===== config.mk =====
export PLATFORM = asap7
export DESIGN_NAME = fifo_stream_reader
export DESIGN_NICKNAME = d
export VERILOG_FILES = /design/src/rtl/fifo_pkg.sv /design/src/rtl/rd_skid_buf.sv /design/src/rtl/fifo_stream_reader.sv
export SDC_FILE = /design/constraint.sdc
export NUM_CORES = 1
export LEC_CHECK = 0
export ABC_AREA = 1
export BUFFER_PORTS_ARGS = -buffer_cell BUFx2_ASAP7_75t_R
export CAP_MARGIN = 20
export CORE_MARGIN = 1
export CORE_UTILIZATION = 57
export CORNER = BC
export DETAILED_ROUTE_END_ITERATION = 10
export PLACE_DENSITY = 0.89
export SLEW_MARGIN = 10
export SYNTH_ARGS = -nofsm -noshare
export SYNTH_HDL_FRONTEND = slang
export SYNTH_HIERARCHICAL = 1
export SYNTH_MINIMUM_KEEP_SIZE = 0
export SYNTH_SLANG_ARGS = --single-unit

===== constraint.sdc =====
# times in ps, capacitances in fF
create_clock -name clk -period 290 [get_ports clk]
set_input_delay 14.5 -clock clk [delete_from_list [all_inputs] [get_ports clk]]
set_output_delay 14.5 -clock clk [all_outputs]
set_load 2 [all_outputs]

===== src/rtl/fifo_pkg.sv =====
// Shared constants and helpers for the FIFO stream reader.
// Buffer depth and the read-credit rule live here.
package fifo_pkg;

  localparam int DATA_W_DEF = 8;
  localparam int CNT_W_DEF  = 16;
  localparam int BUF_DEPTH  = 2;

  typedef logic [1:0] occ_t;

  // True when one more read still fits once inflight data lands.
  function automatic logic credit_ok(
    input occ_t occ,
    input logic infl,
    input logic pop
  );
    logic [2:0] sum;
    sum = {1'b0, occ} + {2'b00, infl} - {2'b00, pop};
    return sum < 3'(BUF_DEPTH);
  endfunction

endpackage


===== src/rtl/rd_skid_buf.sv =====
// Two-entry output buffer between the FIFO read port and the stream.
// Head stays put until popped; captures into a full buffer are dropped.
module rd_skid_buf
  import fifo_pkg::*;
#(
  parameter int DATA_W = DATA_W_DEF
) (
  input  logic              clk,
  input  logic              rst_n,
  input  logic              capture,
  input  logic [DATA_W-1:0] cap_data,
  input  logic              pop,
  output logic [DATA_W-1:0] head,
  output occ_t              occ,
  output logic              ovf
);

  logic [DATA_W-1:0] mem [BUF_DEPTH];
  logic              wr_ptr;
  logic              rd_ptr;
  logic              full;
  logic              accept;

  assign full   = (occ == 2'(BUF_DEPTH));
  assign accept = capture & (~full | pop);
  assign ovf    = capture & full & ~pop;
  assign head   = mem[rd_ptr];

  always_ff @(posedge clk or negedge rst_n) begin
    if (!rst_n) begin
      for (int i = 0; i < BUF_DEPTH; i++) begin
        mem[i] <= '0;
      end
      wr_ptr <= 1'b0;
      rd_ptr <= 1'b0;
      occ    <= '0;
    end else begin
      if (accept) begin
        mem[wr_ptr] <= cap_data;
        wr_ptr      <= ~wr_ptr;
      end
      if (pop) begin
        rd_ptr <= ~rd_ptr;
      end
      unique case ({accept, pop})
        2'b10:   occ <= occ + 2'd1;
        2'b01:   occ <= occ - 2'd1;
        default: occ <= occ;
      endcase
    end
  end

endmodule


===== src/rtl/fifo_stream_reader.sv =====
// Pulls bytes from a synchronous FIFO and replays them as a valid/ready stream.
// Reads are credit-limited so the two-entry buffer never overflows.
module fifo_stream_reader
  import fifo_pkg::*;
#(
  parameter int DATA_W = DATA_W_DEF,
  parameter int CNT_W  = CNT_W_DEF
) (
  input  logic              clk,
  input  logic              rst_n,
  input  logic              en,
  input  logic              buf_empty,
  input  logic [DATA_W-1:0] buf_out,
  output logic              rd_en,
  output logic [DATA_W-1:0] m_data,
  output logic              m_valid,
  input  logic              m_ready,
  output logic [CNT_W-1:0]  byte_cnt,
  output logic              ovf_err
);

  logic inflight;
  logic pop;
  logic ovf_hit;
  occ_t occ;

  rd_skid_buf #(
    .DATA_W(DATA_W)
  ) u_buf (
    .clk     (clk),
    .rst_n   (rst_n),
    .capture (inflight),
    .cap_data(buf_out),
    .pop     (pop),
    .head    (m_data),
    .occ     (occ),
    .ovf     (ovf_hit)
  );

  assign m_valid = (occ != '0);
  assign pop     = m_valid & m_ready;

  // Held low while reset is asserted so the FIFO is never popped then.
  assign rd_en = rst_n & en & ~buf_empty
               & credit_ok(occ, inflight, pop);

  always_ff @(posedge clk or negedge rst_n) begin
    if (!rst_n) begin
      inflight <= 1'b0;
      byte_cnt <= '0;
      ovf_err  <= 1'b0;
    end else begin
      inflight <= rd_en;
      if (pop) begin
        byte_cnt <= byte_cnt + CNT_W'(1);
      end
      if (ovf_hit) begin
        ovf_err <= 1'b1;
      end
    end
  end

endmodule


# ---- Word level (Yosys, flattened, before mapping)
# Cells that the tools add are included.
dict set report word_totals {
  rom_bits 0
  ram_bits 0
  word_cells 45
  output_inout_bits 27
  latch_bits 0
  reg_bits 38
  mem_count 0
}
dict set report classes {
  n_mux 7
  eq_ne 3
  div 0
  bitwise 15
  magnitude_cmp 4
  n_reduce_logical 3
  addsub 5
  shift 0
  n_mul 0
}
# op count
set op_table {}
lappend op_table {{$mux 8} 4}
lappend op_table {{$add 16x1->16 const B} 1}
lappend op_table {{$bwmux 16} 1}
lappend op_table {{$demux 8 s1} 1}
lappend op_table {{$and 1x1->1} 7}
lappend op_table {{$not 1->1} 5}
lappend op_table {{$eq 2x2->1 const B} 2}
lappend op_table {{$ge 2x2->1 const B} 2}
lappend op_table {{$not 1->2} 2}
lappend op_table {{$pmux 2 s2} 1}
lappend op_table {{$reduce_bool 2->1} 2}
lappend op_table {{$add 2x1->3} 1}
lappend op_table {{$lt 3x2->1 const B} 1}
lappend op_table {{$sub 3x1->3} 1}
lappend op_table {{$add 2x1->2 const B} 1}
lappend op_table {{$eq 2x1->1 const B} 1}
lappend op_table {{$lt 2x1->1 const B} 1}
lappend op_table {{$sub 2x1->2 const B} 1}
lappend op_table {{$logic_and 1x1->1} 1}
lappend op_table {{$or 1x1->1} 1}

# ---- Depth between registers and ports, before layout
# Gate-level depths: netlist (run 1).
dict set report depth {
  depth_word 6
  depth_mapped 8
}

# ---- Cells and area by module
# Netlist (run 1), hierarchy kept.
# module instances area_each_um2 cells_each seq_area_each_um2
set modules_own_cells {}
lappend modules_own_cells {rd_skid_buf 1 16.811 122 7.582}
lappend modules_own_cells {fifo_stream_reader 1 16.067 117 6.823}

# ---- Least setup slack after synthesis (run 1)
# Ideal clock, no wire load.
dict set report synth_path {
  path_type {reg-to-reg}
  startpoint {register u_buf.occ[0]}
  endpoint {register u_buf/mem[12] (netlist bit)}
  path_slack_ps 50.3
  required_ps 274.8
  path_stages_with_launch 8
  arrival_ps 224.5
  setup_ps 15.2
  path_buffers 1
  cell_sequence {DFFASRHQNx1 > INVx1 > OAI21x1 > INVx2 > OAI21x1 > BUFx4f > OAI21x1 > OAI21x1}
}
dict set report synth_via {
  elab_chain_len 4
}
# item line
set synth_lines {}
lappend synth_lines {{start, declared} rd_skid_buf.sv:14} ;# output occ_t occ,
lappend synth_lines {{start signal, assigned} rd_skid_buf.sv:46} ;# 2'b10: occ <= occ + 2'd1;
lappend synth_lines {{start signal, assigned} rd_skid_buf.sv:47} ;# 2'b01: occ <= occ - 2'd1;
lappend synth_lines {{$reduce_bool 2->1} fifo_stream_reader.sv:40} ;# assign m_valid = (occ != '0);
lappend synth_lines {{$and 1x1->1} fifo_stream_reader.sv:41} ;# assign pop = m_valid & m_ready;
lappend synth_lines {{via pop} fifo_stream_reader.sv:23} ;# logic pop;
lappend synth_lines {{$or 1x1->1} rd_skid_buf.sv:25} ;# assign accept = capture & (~full | pop);
lappend synth_lines {{$and 1x1->1} rd_skid_buf.sv:25}
lappend synth_lines {{end signal, assigned by index} rd_skid_buf.sv:39} ;# mem[wr_ptr] <= cap_data;
lappend synth_lines {{end, declared} rd_skid_buf.sv:18} ;# logic [DATA_W-1:0] mem [BUF_DEPTH];
# The timed path passes the listed nets, and every way through them passes these cells.
# A chain may end at the register's enable or synchronous reset.

# ---- Final worst setup path (run 1)
dict set report layout_path {
  startpoint {register u_buf.occ[0]}
  endpoint {output rd_en}
}
dict set report layout_via {
  elab_chain_len 5
}
# item line
set layout_lines {}
lappend layout_lines {{branches (longest 2 deep; another with $add 2x1->3)} -}
lappend layout_lines {{$sub 3x1->3 *} fifo_pkg.sv:18} ;# sum = {1'b0, occ} + {2'b00, infl} - {2'b00, pop};
lappend layout_lines {{$lt 3x2->1 *} fifo_pkg.sv:19} ;# return sum < 3'(BUF_DEPTH);
lappend layout_lines {{$and 1x1->1 *} fifo_stream_reader.sv:45} ;# & credit_ok(occ, inflight, pop);
lappend layout_lines {{end, declared} fifo_stream_reader.sv:14} ;# output logic rd_en,
# Mark *: on every way between the ends.

==> metrics.md, run 1 <==
| Metric | Value |
|---|---|
| Final setup TNS | 0 ps |
| Cell Rows | 27 |
| Dpl ws | 77.8 ps |
| Total Routing Usage GR | 0.0811 |
| Max_slew headroom | 0.638 |
| Cell with the most instances after synthesis | INVx1 |
| Critical path's largest stage delay | 60 ps |
| Routed Antenna Nets | 0 |
| Main synth FF type | DFFASRHQNx1 |
| Clock latency on the worst-skew pair | 40 ps |
| Async SR Flop Fraction | 1.00 |
| Drt drc | 0 |
| TritonCTS sink count | 38 |
| Max Slew Vio Count | 0 |
| Worst clock skew | 4.03 ps |
| Layout area overhead | 24.5% |
| VDD IR max | 0.00641 V |
| Die Ht | 9.59 um |
| Worst Hold Class | in2async |
| DP Wirelength | 408 um |
| CTS Buffer Depth | 2 |
| PostCTS Resize Cnt | 0 |
| Critical path fanouts, max | 5 |
| Synth Cell Area | 32.9 um2 |
| Final period util | 0.783 |
| # diodes | 0 |
| Final WS setup | 63.0 ps |
| Critical path's most frequent cell | INVx1 |
| Post-synth top area cell | DFFASRHQNx1 |
| Initial DRC count | 41 |
| WL/cell | 1.42 um |
| Starting Density | 0.597 |
| Nets | 351 |
| Final hold violations | 0 |
| Yosys cell types | 25 |
| Vias per Instance | 5.74 |
| Drt pass-1 iters | 2 |
| WP data required | 276 ps |
| RSZ-0062 raised after global routing | no |
| Die W | 9.59 um |
| CP arrival | 213 ps |
| Power Dens Cells | 24800 nW/um2 |
| Pleak | 19.9 nW |
| Crit Path Class | reg2out |
| Inst Count DP | 367 |
| Final Non-Filler Cells | 392 |
| Largest cells by area after synthesis | DFFASRHQNx1 44%, OAI21x1 13%, NOR2x1 8.0%, XOR2x2 7.3%, INVx1 6.9% |
| Avg Cell Area, Syn | 0.138 um2 |
| Number of global-route vias before repair | 2071 |
| Placer Congestion | 0.552 |
| CORE AREA | 55.1 um2 |
| Buffers on Ports | 39 |
| Worst path cell trace | INVx1 > INVx1 > AO21x1 > OA211x2 > BUFx2 |
| Status | finished, final reports clean |
| Final min period | 227 ps |
| Seq cells post-synth | 38 |
| Post-CTS Setup Bufs | 0 |
| Max-capacitance violation count | 0 |
| Root buf cell | BUFx2 |
| CP Capture Type | primary output |
| IO Count | 40 |
| FMAX | 4400 MHz |
| DIE AREA | 92.0 um2 |
| Most instantiated cells after synthesis | 52 x INVx1, 38 x DFFASRHQNx1, 38 x OAI21x1 |
| Endpoints failing setup | 0 |
| First-pass GRT wire length | 904 um |
| Post-Route WL | 556 um |
| Filler cells | 272 |
| CTS tree | built |
| Synth Instances | 239 |
| Worst-path clk slew | 27 ps |
| Largest net degree at the start of global routing | 39 |
| Share of cells above drive strength 1 | 0.299 |
| Synth top area share | 0.438 |
| Synth warnings | 33 |
| Worst Tran Pin Value | 116 ps |
| CTS Buf Count | 5 |
| Total gr overflow | 0 |
| H-tree Lvls | 2 |
| CP startpoint kind | flop |
| Post-synthesis sequential area ratio | 0.438 |
| Vias | 2252 |
| Slowest stage cell on the critical path | DFFASRHQNx1 |
cell families (layout without fill, tap and decap cells):
kind of cell,after synthesis,count (layout),synth area share
simple gates,70,70,0.217
other cells,2,38,0.00266
flops,38,38,0.438
xor+xnor,16,16,0.0780
buf+inv,62,125,0.0922
compound gates,51,51,0.172
repair_timing:
item                       CTS  global route
hold endpoints to repair    39             0
setup endpoints to repair    0             0
hold buffers                18             0
per-stage QoR:
step | total power, W | hold WS (ps) | utilization | instance area [um2]
after detailed placement | 0.000883 | 31.4 | 0.704 | 38.8
after CTS | 0.00102 | 7.25 | 0.743 | 40.9
final | 0.00102 | 7.09 | 0.743 | 40.9
after floorplan | 0.000780 | -2.40 | - | 34.5
after global placement | 0.000873 | 31.0 | 0.704 | 38.8
after global routing | 0.00105 | 5.91 | 0.743 | 40.9
layer usage:
metal	vias to the layer above	wire, um	global-route usage
M7	-	0	0
M6	0	0	0
M5	0	34	0.0424
M4	36	50	0.0274
M3	132	276	0.162
M2	1209	195	0.167
M1	875	-	-
layout by cell type, fill, tap and decap left out:
cell type / count
BUFx2: 62
INVx1: 52
OAI21x1: 38
DFFASRHQNx1: 38
TIEHIx1: 38
NOR2x1: 30
NAND2x1: 18
XOR2x2: 15
AO21x1: 10
NAND3x1: 7
NAND2x2: 4
AND2x2: 4
BUFx3: 4
INVx2: 3
NOR3x1: 3
AND3x1: 2
BUFx12: 2
OA21x2: 1
OA211x2: 1
NOR2x2: 1
AOI21x1: 1
OR2x2: 1
INVx4: 1
INVx3: 1
XNOR2x2: 1
worst max-delay path, delay by kind of cell (launching register included):
kind	cells	cell delay, ps
buf+inv	3	65
compound gates	2	46
flops	1	60
worst paths after layout:
| path | startpoint | end | slack [ps] | depth (start not counted) |
|---|---|---|---|---|
| worst max-delay path | u_buf/occ[0] | rd_en | 63 | 5 |
| worst min-delay path | rst_n | byte_cnt[12] | 7 | 3 |
| worst max register to register | u_buf/occ[0] | u_buf/mem[5] | 69 | 7 |
| worst min register to register | u_buf/mem[14] | u_buf/mem[14] | 45 | 3 |
| max in group asynchronous | rst_n | u_buf/mem[14] | 258 | 3 |
| min in group clk | en | inflight | 8 | 3 |
sequential cells by signal (all words and copies together) (netlist names):
signal,count
u_buf/mem,16
u_buf/occ,2
u_buf/wr_ptr,1
ovf_err,1
byte_cnt,16
u_buf/rd_ptr,1
inflight,1
final cells by class:
type	count	area (um2)	share of cell area
multi-input cells	137	15.4	0.375
flip-flops and latches	38	14.4	0.352
repair buffers	61	4.51	0.110
inverters	57	2.61	0.0637
tie cells	38	1.66	0.0406
well taps	54	1.57	0.0385
clock buffers	7	0.831	0.0203
report_power, final:
part	total [W]	switching, W	internal (W)
Combinational	0.000506	0.000289	0.000217
Clock	0.000135	0.0000647	0.0000699
Sequential	0.000376	0.0000819	0.000294
Total	0.00102	0.000435	0.000581
Note: power is estimated with default switching activity, not from simulation.
==> inputs of run 2 (changes only) <==
--- a/config.mk
+++ b/config.mk
@@ -9,10 +9,10 @@
 export BUFFER_PORTS_ARGS = -buffer_cell BUFx2_ASAP7_75t_R
 export CAP_MARGIN = 20
 export CORE_MARGIN = 1
-export CORE_UTILIZATION = 57
+export CORE_UTILIZATION = 52
 export CORNER = BC
 export DETAILED_ROUTE_END_ITERATION = 10
-export PLACE_DENSITY = 0.89
+export PLACE_DENSITY = 0.86
 export SLEW_MARGIN = 10
 export SYNTH_ARGS = -nofsm -noshare
 export SYNTH_HDL_FRONTEND = slang
==> constraint.sdc (replaced) <==
# times in ps, capacitances in fF
create_clock -name clk -period 195 [get_ports clk]
set_input_delay 9.75 -clock clk [delete_from_list [all_inputs] [get_ports clk]]
set_output_delay 9.75 -clock clk [all_outputs]
set_load 2 [all_outputs]
==> run 2 against run 1 <==
Critical path depth is the same. Clock-buffer cell count is the same. Hold slack lost 5.3 ps. Sequential share of layout area shrank 0.35 points. Utilization shrank 7.3 points. Largest power group unchanged. Clock skew shrank 0.24 ps. Flip-flop and latch count is the same. Global-route usage shrank 0.93 points. Cell count grew 2.8%. Power grew 47%. Routed wire length shrank 2.2%.
==> metrics.md, run 2 (synthesized netlist as in run 1, its figures left out) <==
| Metric | Value |
|---|---|
| CTS tree | built |
| CTS Buffer Depth | 2 |
| Die W | 9.95 um |
| Layout area overhead | 25.8% |
| Final min period | 189 ps |
| Final hold violations | 0 |
| DR top layer | M5 |
| Total gr overflow | 0 |
| Biggest regs | byte_cnt x16, u_buf/mem x16, u_buf/occ x2 |
| Worst-path clk slew | 27 ps |
| Root buf cell | BUFx2 |
| Final period util | 0.967 |
| TritonCTS sink count | 38 |
| DIE AREA | 99.0 um2 |
| CP startpoint kind | flop |
| Routed wl M3 | 288 um |
| Max Slew Vio Count | 0 |
| Drt pass-1 iters | 3 |
| Worst Tran Pin Value | 91.7 ps |
| Pleak | 20.0 nW |
| WL/cell | 1.35 um |
| R2R depth | 7 |
| Die Ht | 9.95 um |
| Drt drc | 0 |
| Clock latency on the worst-skew pair | 40 ps |
| Critical path fanouts, max | 3 |
| Nets | 357 |
| VDD IR max | 0.00847 V |
| Power Total | 0.00149 W |
| Post-DP Area | 39.1 um2 |
| Worst clock skew | 3.79 ps |
| Design Area, Final | 41.3 um2 |
| CP Capture Type | primary output |
| RSZ-0062 raised after global routing | no |
| DRT M2 WL | 185 um |
| Most frequent cells in the layout | 64 x BUFx2, 51 x INVx1, 38 x OAI21x1, 38 x DFFASRHQNx1, 38 x TIEHIx1 |
| Share of cells above drive strength 1 | 0.316 |
| Buffers on Ports | 39 |
| CP arrival | 179 ps |
| CORE AREA | 61.7 um2 |
| Worst setup endpoint | rd_en |
| WP data required | 185 ps |
| Max-capacitance violation count | 0 |
| Routed wl M4 | 49 um |
| Cell Rows | 29 |
| FMAX | 5300 MHz |
| IO Count | 40 |
| Placer Congestion | 0.533 |
| Multi-input combinational cell area | 15.4 um2 |
| PostCTS Resize Cnt | 0 |
| Worst Hold Class | in2async |
| Vias | 2253 |
| Power Dens Cells | 36100 nW/um2 |
| Sequential cell area | 14.4 um2 |
| Initial DRC count | 27 |
| Status | finished, final reports clean |
| Worst r2r dst | u_buf/mem[14] |
| Final setup TNS | 0 ps |
| RR Startpoint | u_buf/occ[1] |
| Vias per Instance | 5.59 |
| Total Routing Usage GR | 0.0717 |
| R2r setup slk | 12 ps |
| H-tree Lvls | 2 |
| Largest net degree at the start of global routing | 39 |
| Commonest non-fill, non-tap cell in the layout | BUFx2 |
| # diodes | 0 |
| First-pass GRT wire length | 918 um |
| Endpoints failing setup | 0 |
| Post-Route WL | 544 um |
| CTS Buf Count | 5 |
| Filler cells | 329 |
| Starting Density | 0.533 |
| Crit Path Class | reg2out |
| Routed Antenna Nets | 0 |
| Number of global-route vias before repair | 2105 |
| DP Wirelength | 406 um |
| Max_slew headroom | 0.714 |
| Setup crit start | u_buf/occ[1] |
## run 2: final cells by class
cell class              instances  area share
well taps                      58      0.0409
clock inverters                 1     0.00176
tie cells                      38      0.0402
multi-input cells             137       0.371
inverters                      57      0.0635
clock buffers                   7      0.0123
repair buffers                 67       0.122
flip-flops and latches         38       0.348
## run 2: how the worst min path moves through the flow
stage / startpoint / endpoint / slack [ps] / depth (start not counted)
2_1_floorplan: rst_n / byte_cnt[0] / -7 / 0
3_3_place_gp: buf_out[7] / u_buf/mem[15] / 27 / 3
3_5_place_dp: buf_out[6] / u_buf/mem[6] / 26 / 3
4_1_cts: en / inflight / 0.7 / 3
5_1_grt: en / inflight / 0.2 / 3
6_report: rst_n / byte_cnt[12] / 2 / 3
## run 2: where the power goes
part           internal (W)  leakage [nW]  switching, W
combinational      0.000351          15.2      0.000467
sequential         0.000437          4.40     0.0000887
clock             0.0000505         0.353     0.0000971
## run 2: per-stage QoR
stage | setup WS, ps | hold slack (ps) | std cells | util
6_report | 6.37 | 1.80 | 403 | 0.670
5_1_grt | 1.59 | 0.246 | 403 | 0.670
4_1_cts | 4.11 | 0.718 | 400 | 0.666
3_5_place_dp | 10.9 | 26.5 | 373 | 0.633
3_3_place_gp | 13.5 | 26.6 | 373 | 0.633
2_1_floorplan | -27.7 | -7.15 | 275 | -
## run 2: timing repair
action,CTS,global route
hold buffers,18,0
setup buffers,1,3
endpoints found under the setup margin,1,1
hold endpoints to repair,55,0
## run 2: worst max-delay path, stage by stage (launching register included)
cell	delay, ps
DFFASRHQNx1	54
INVx4	12
INVx1	13
AO21x1	17
OA211x2	28
BUFx2	16
## run 2: metal layers
metal	up-vias	global-route usage
M1	888	-
M2	1226	0.146
M3	117	0.152
M4	22	0.0277
M5	0	0.0237
M6	0	0
M7	-	0
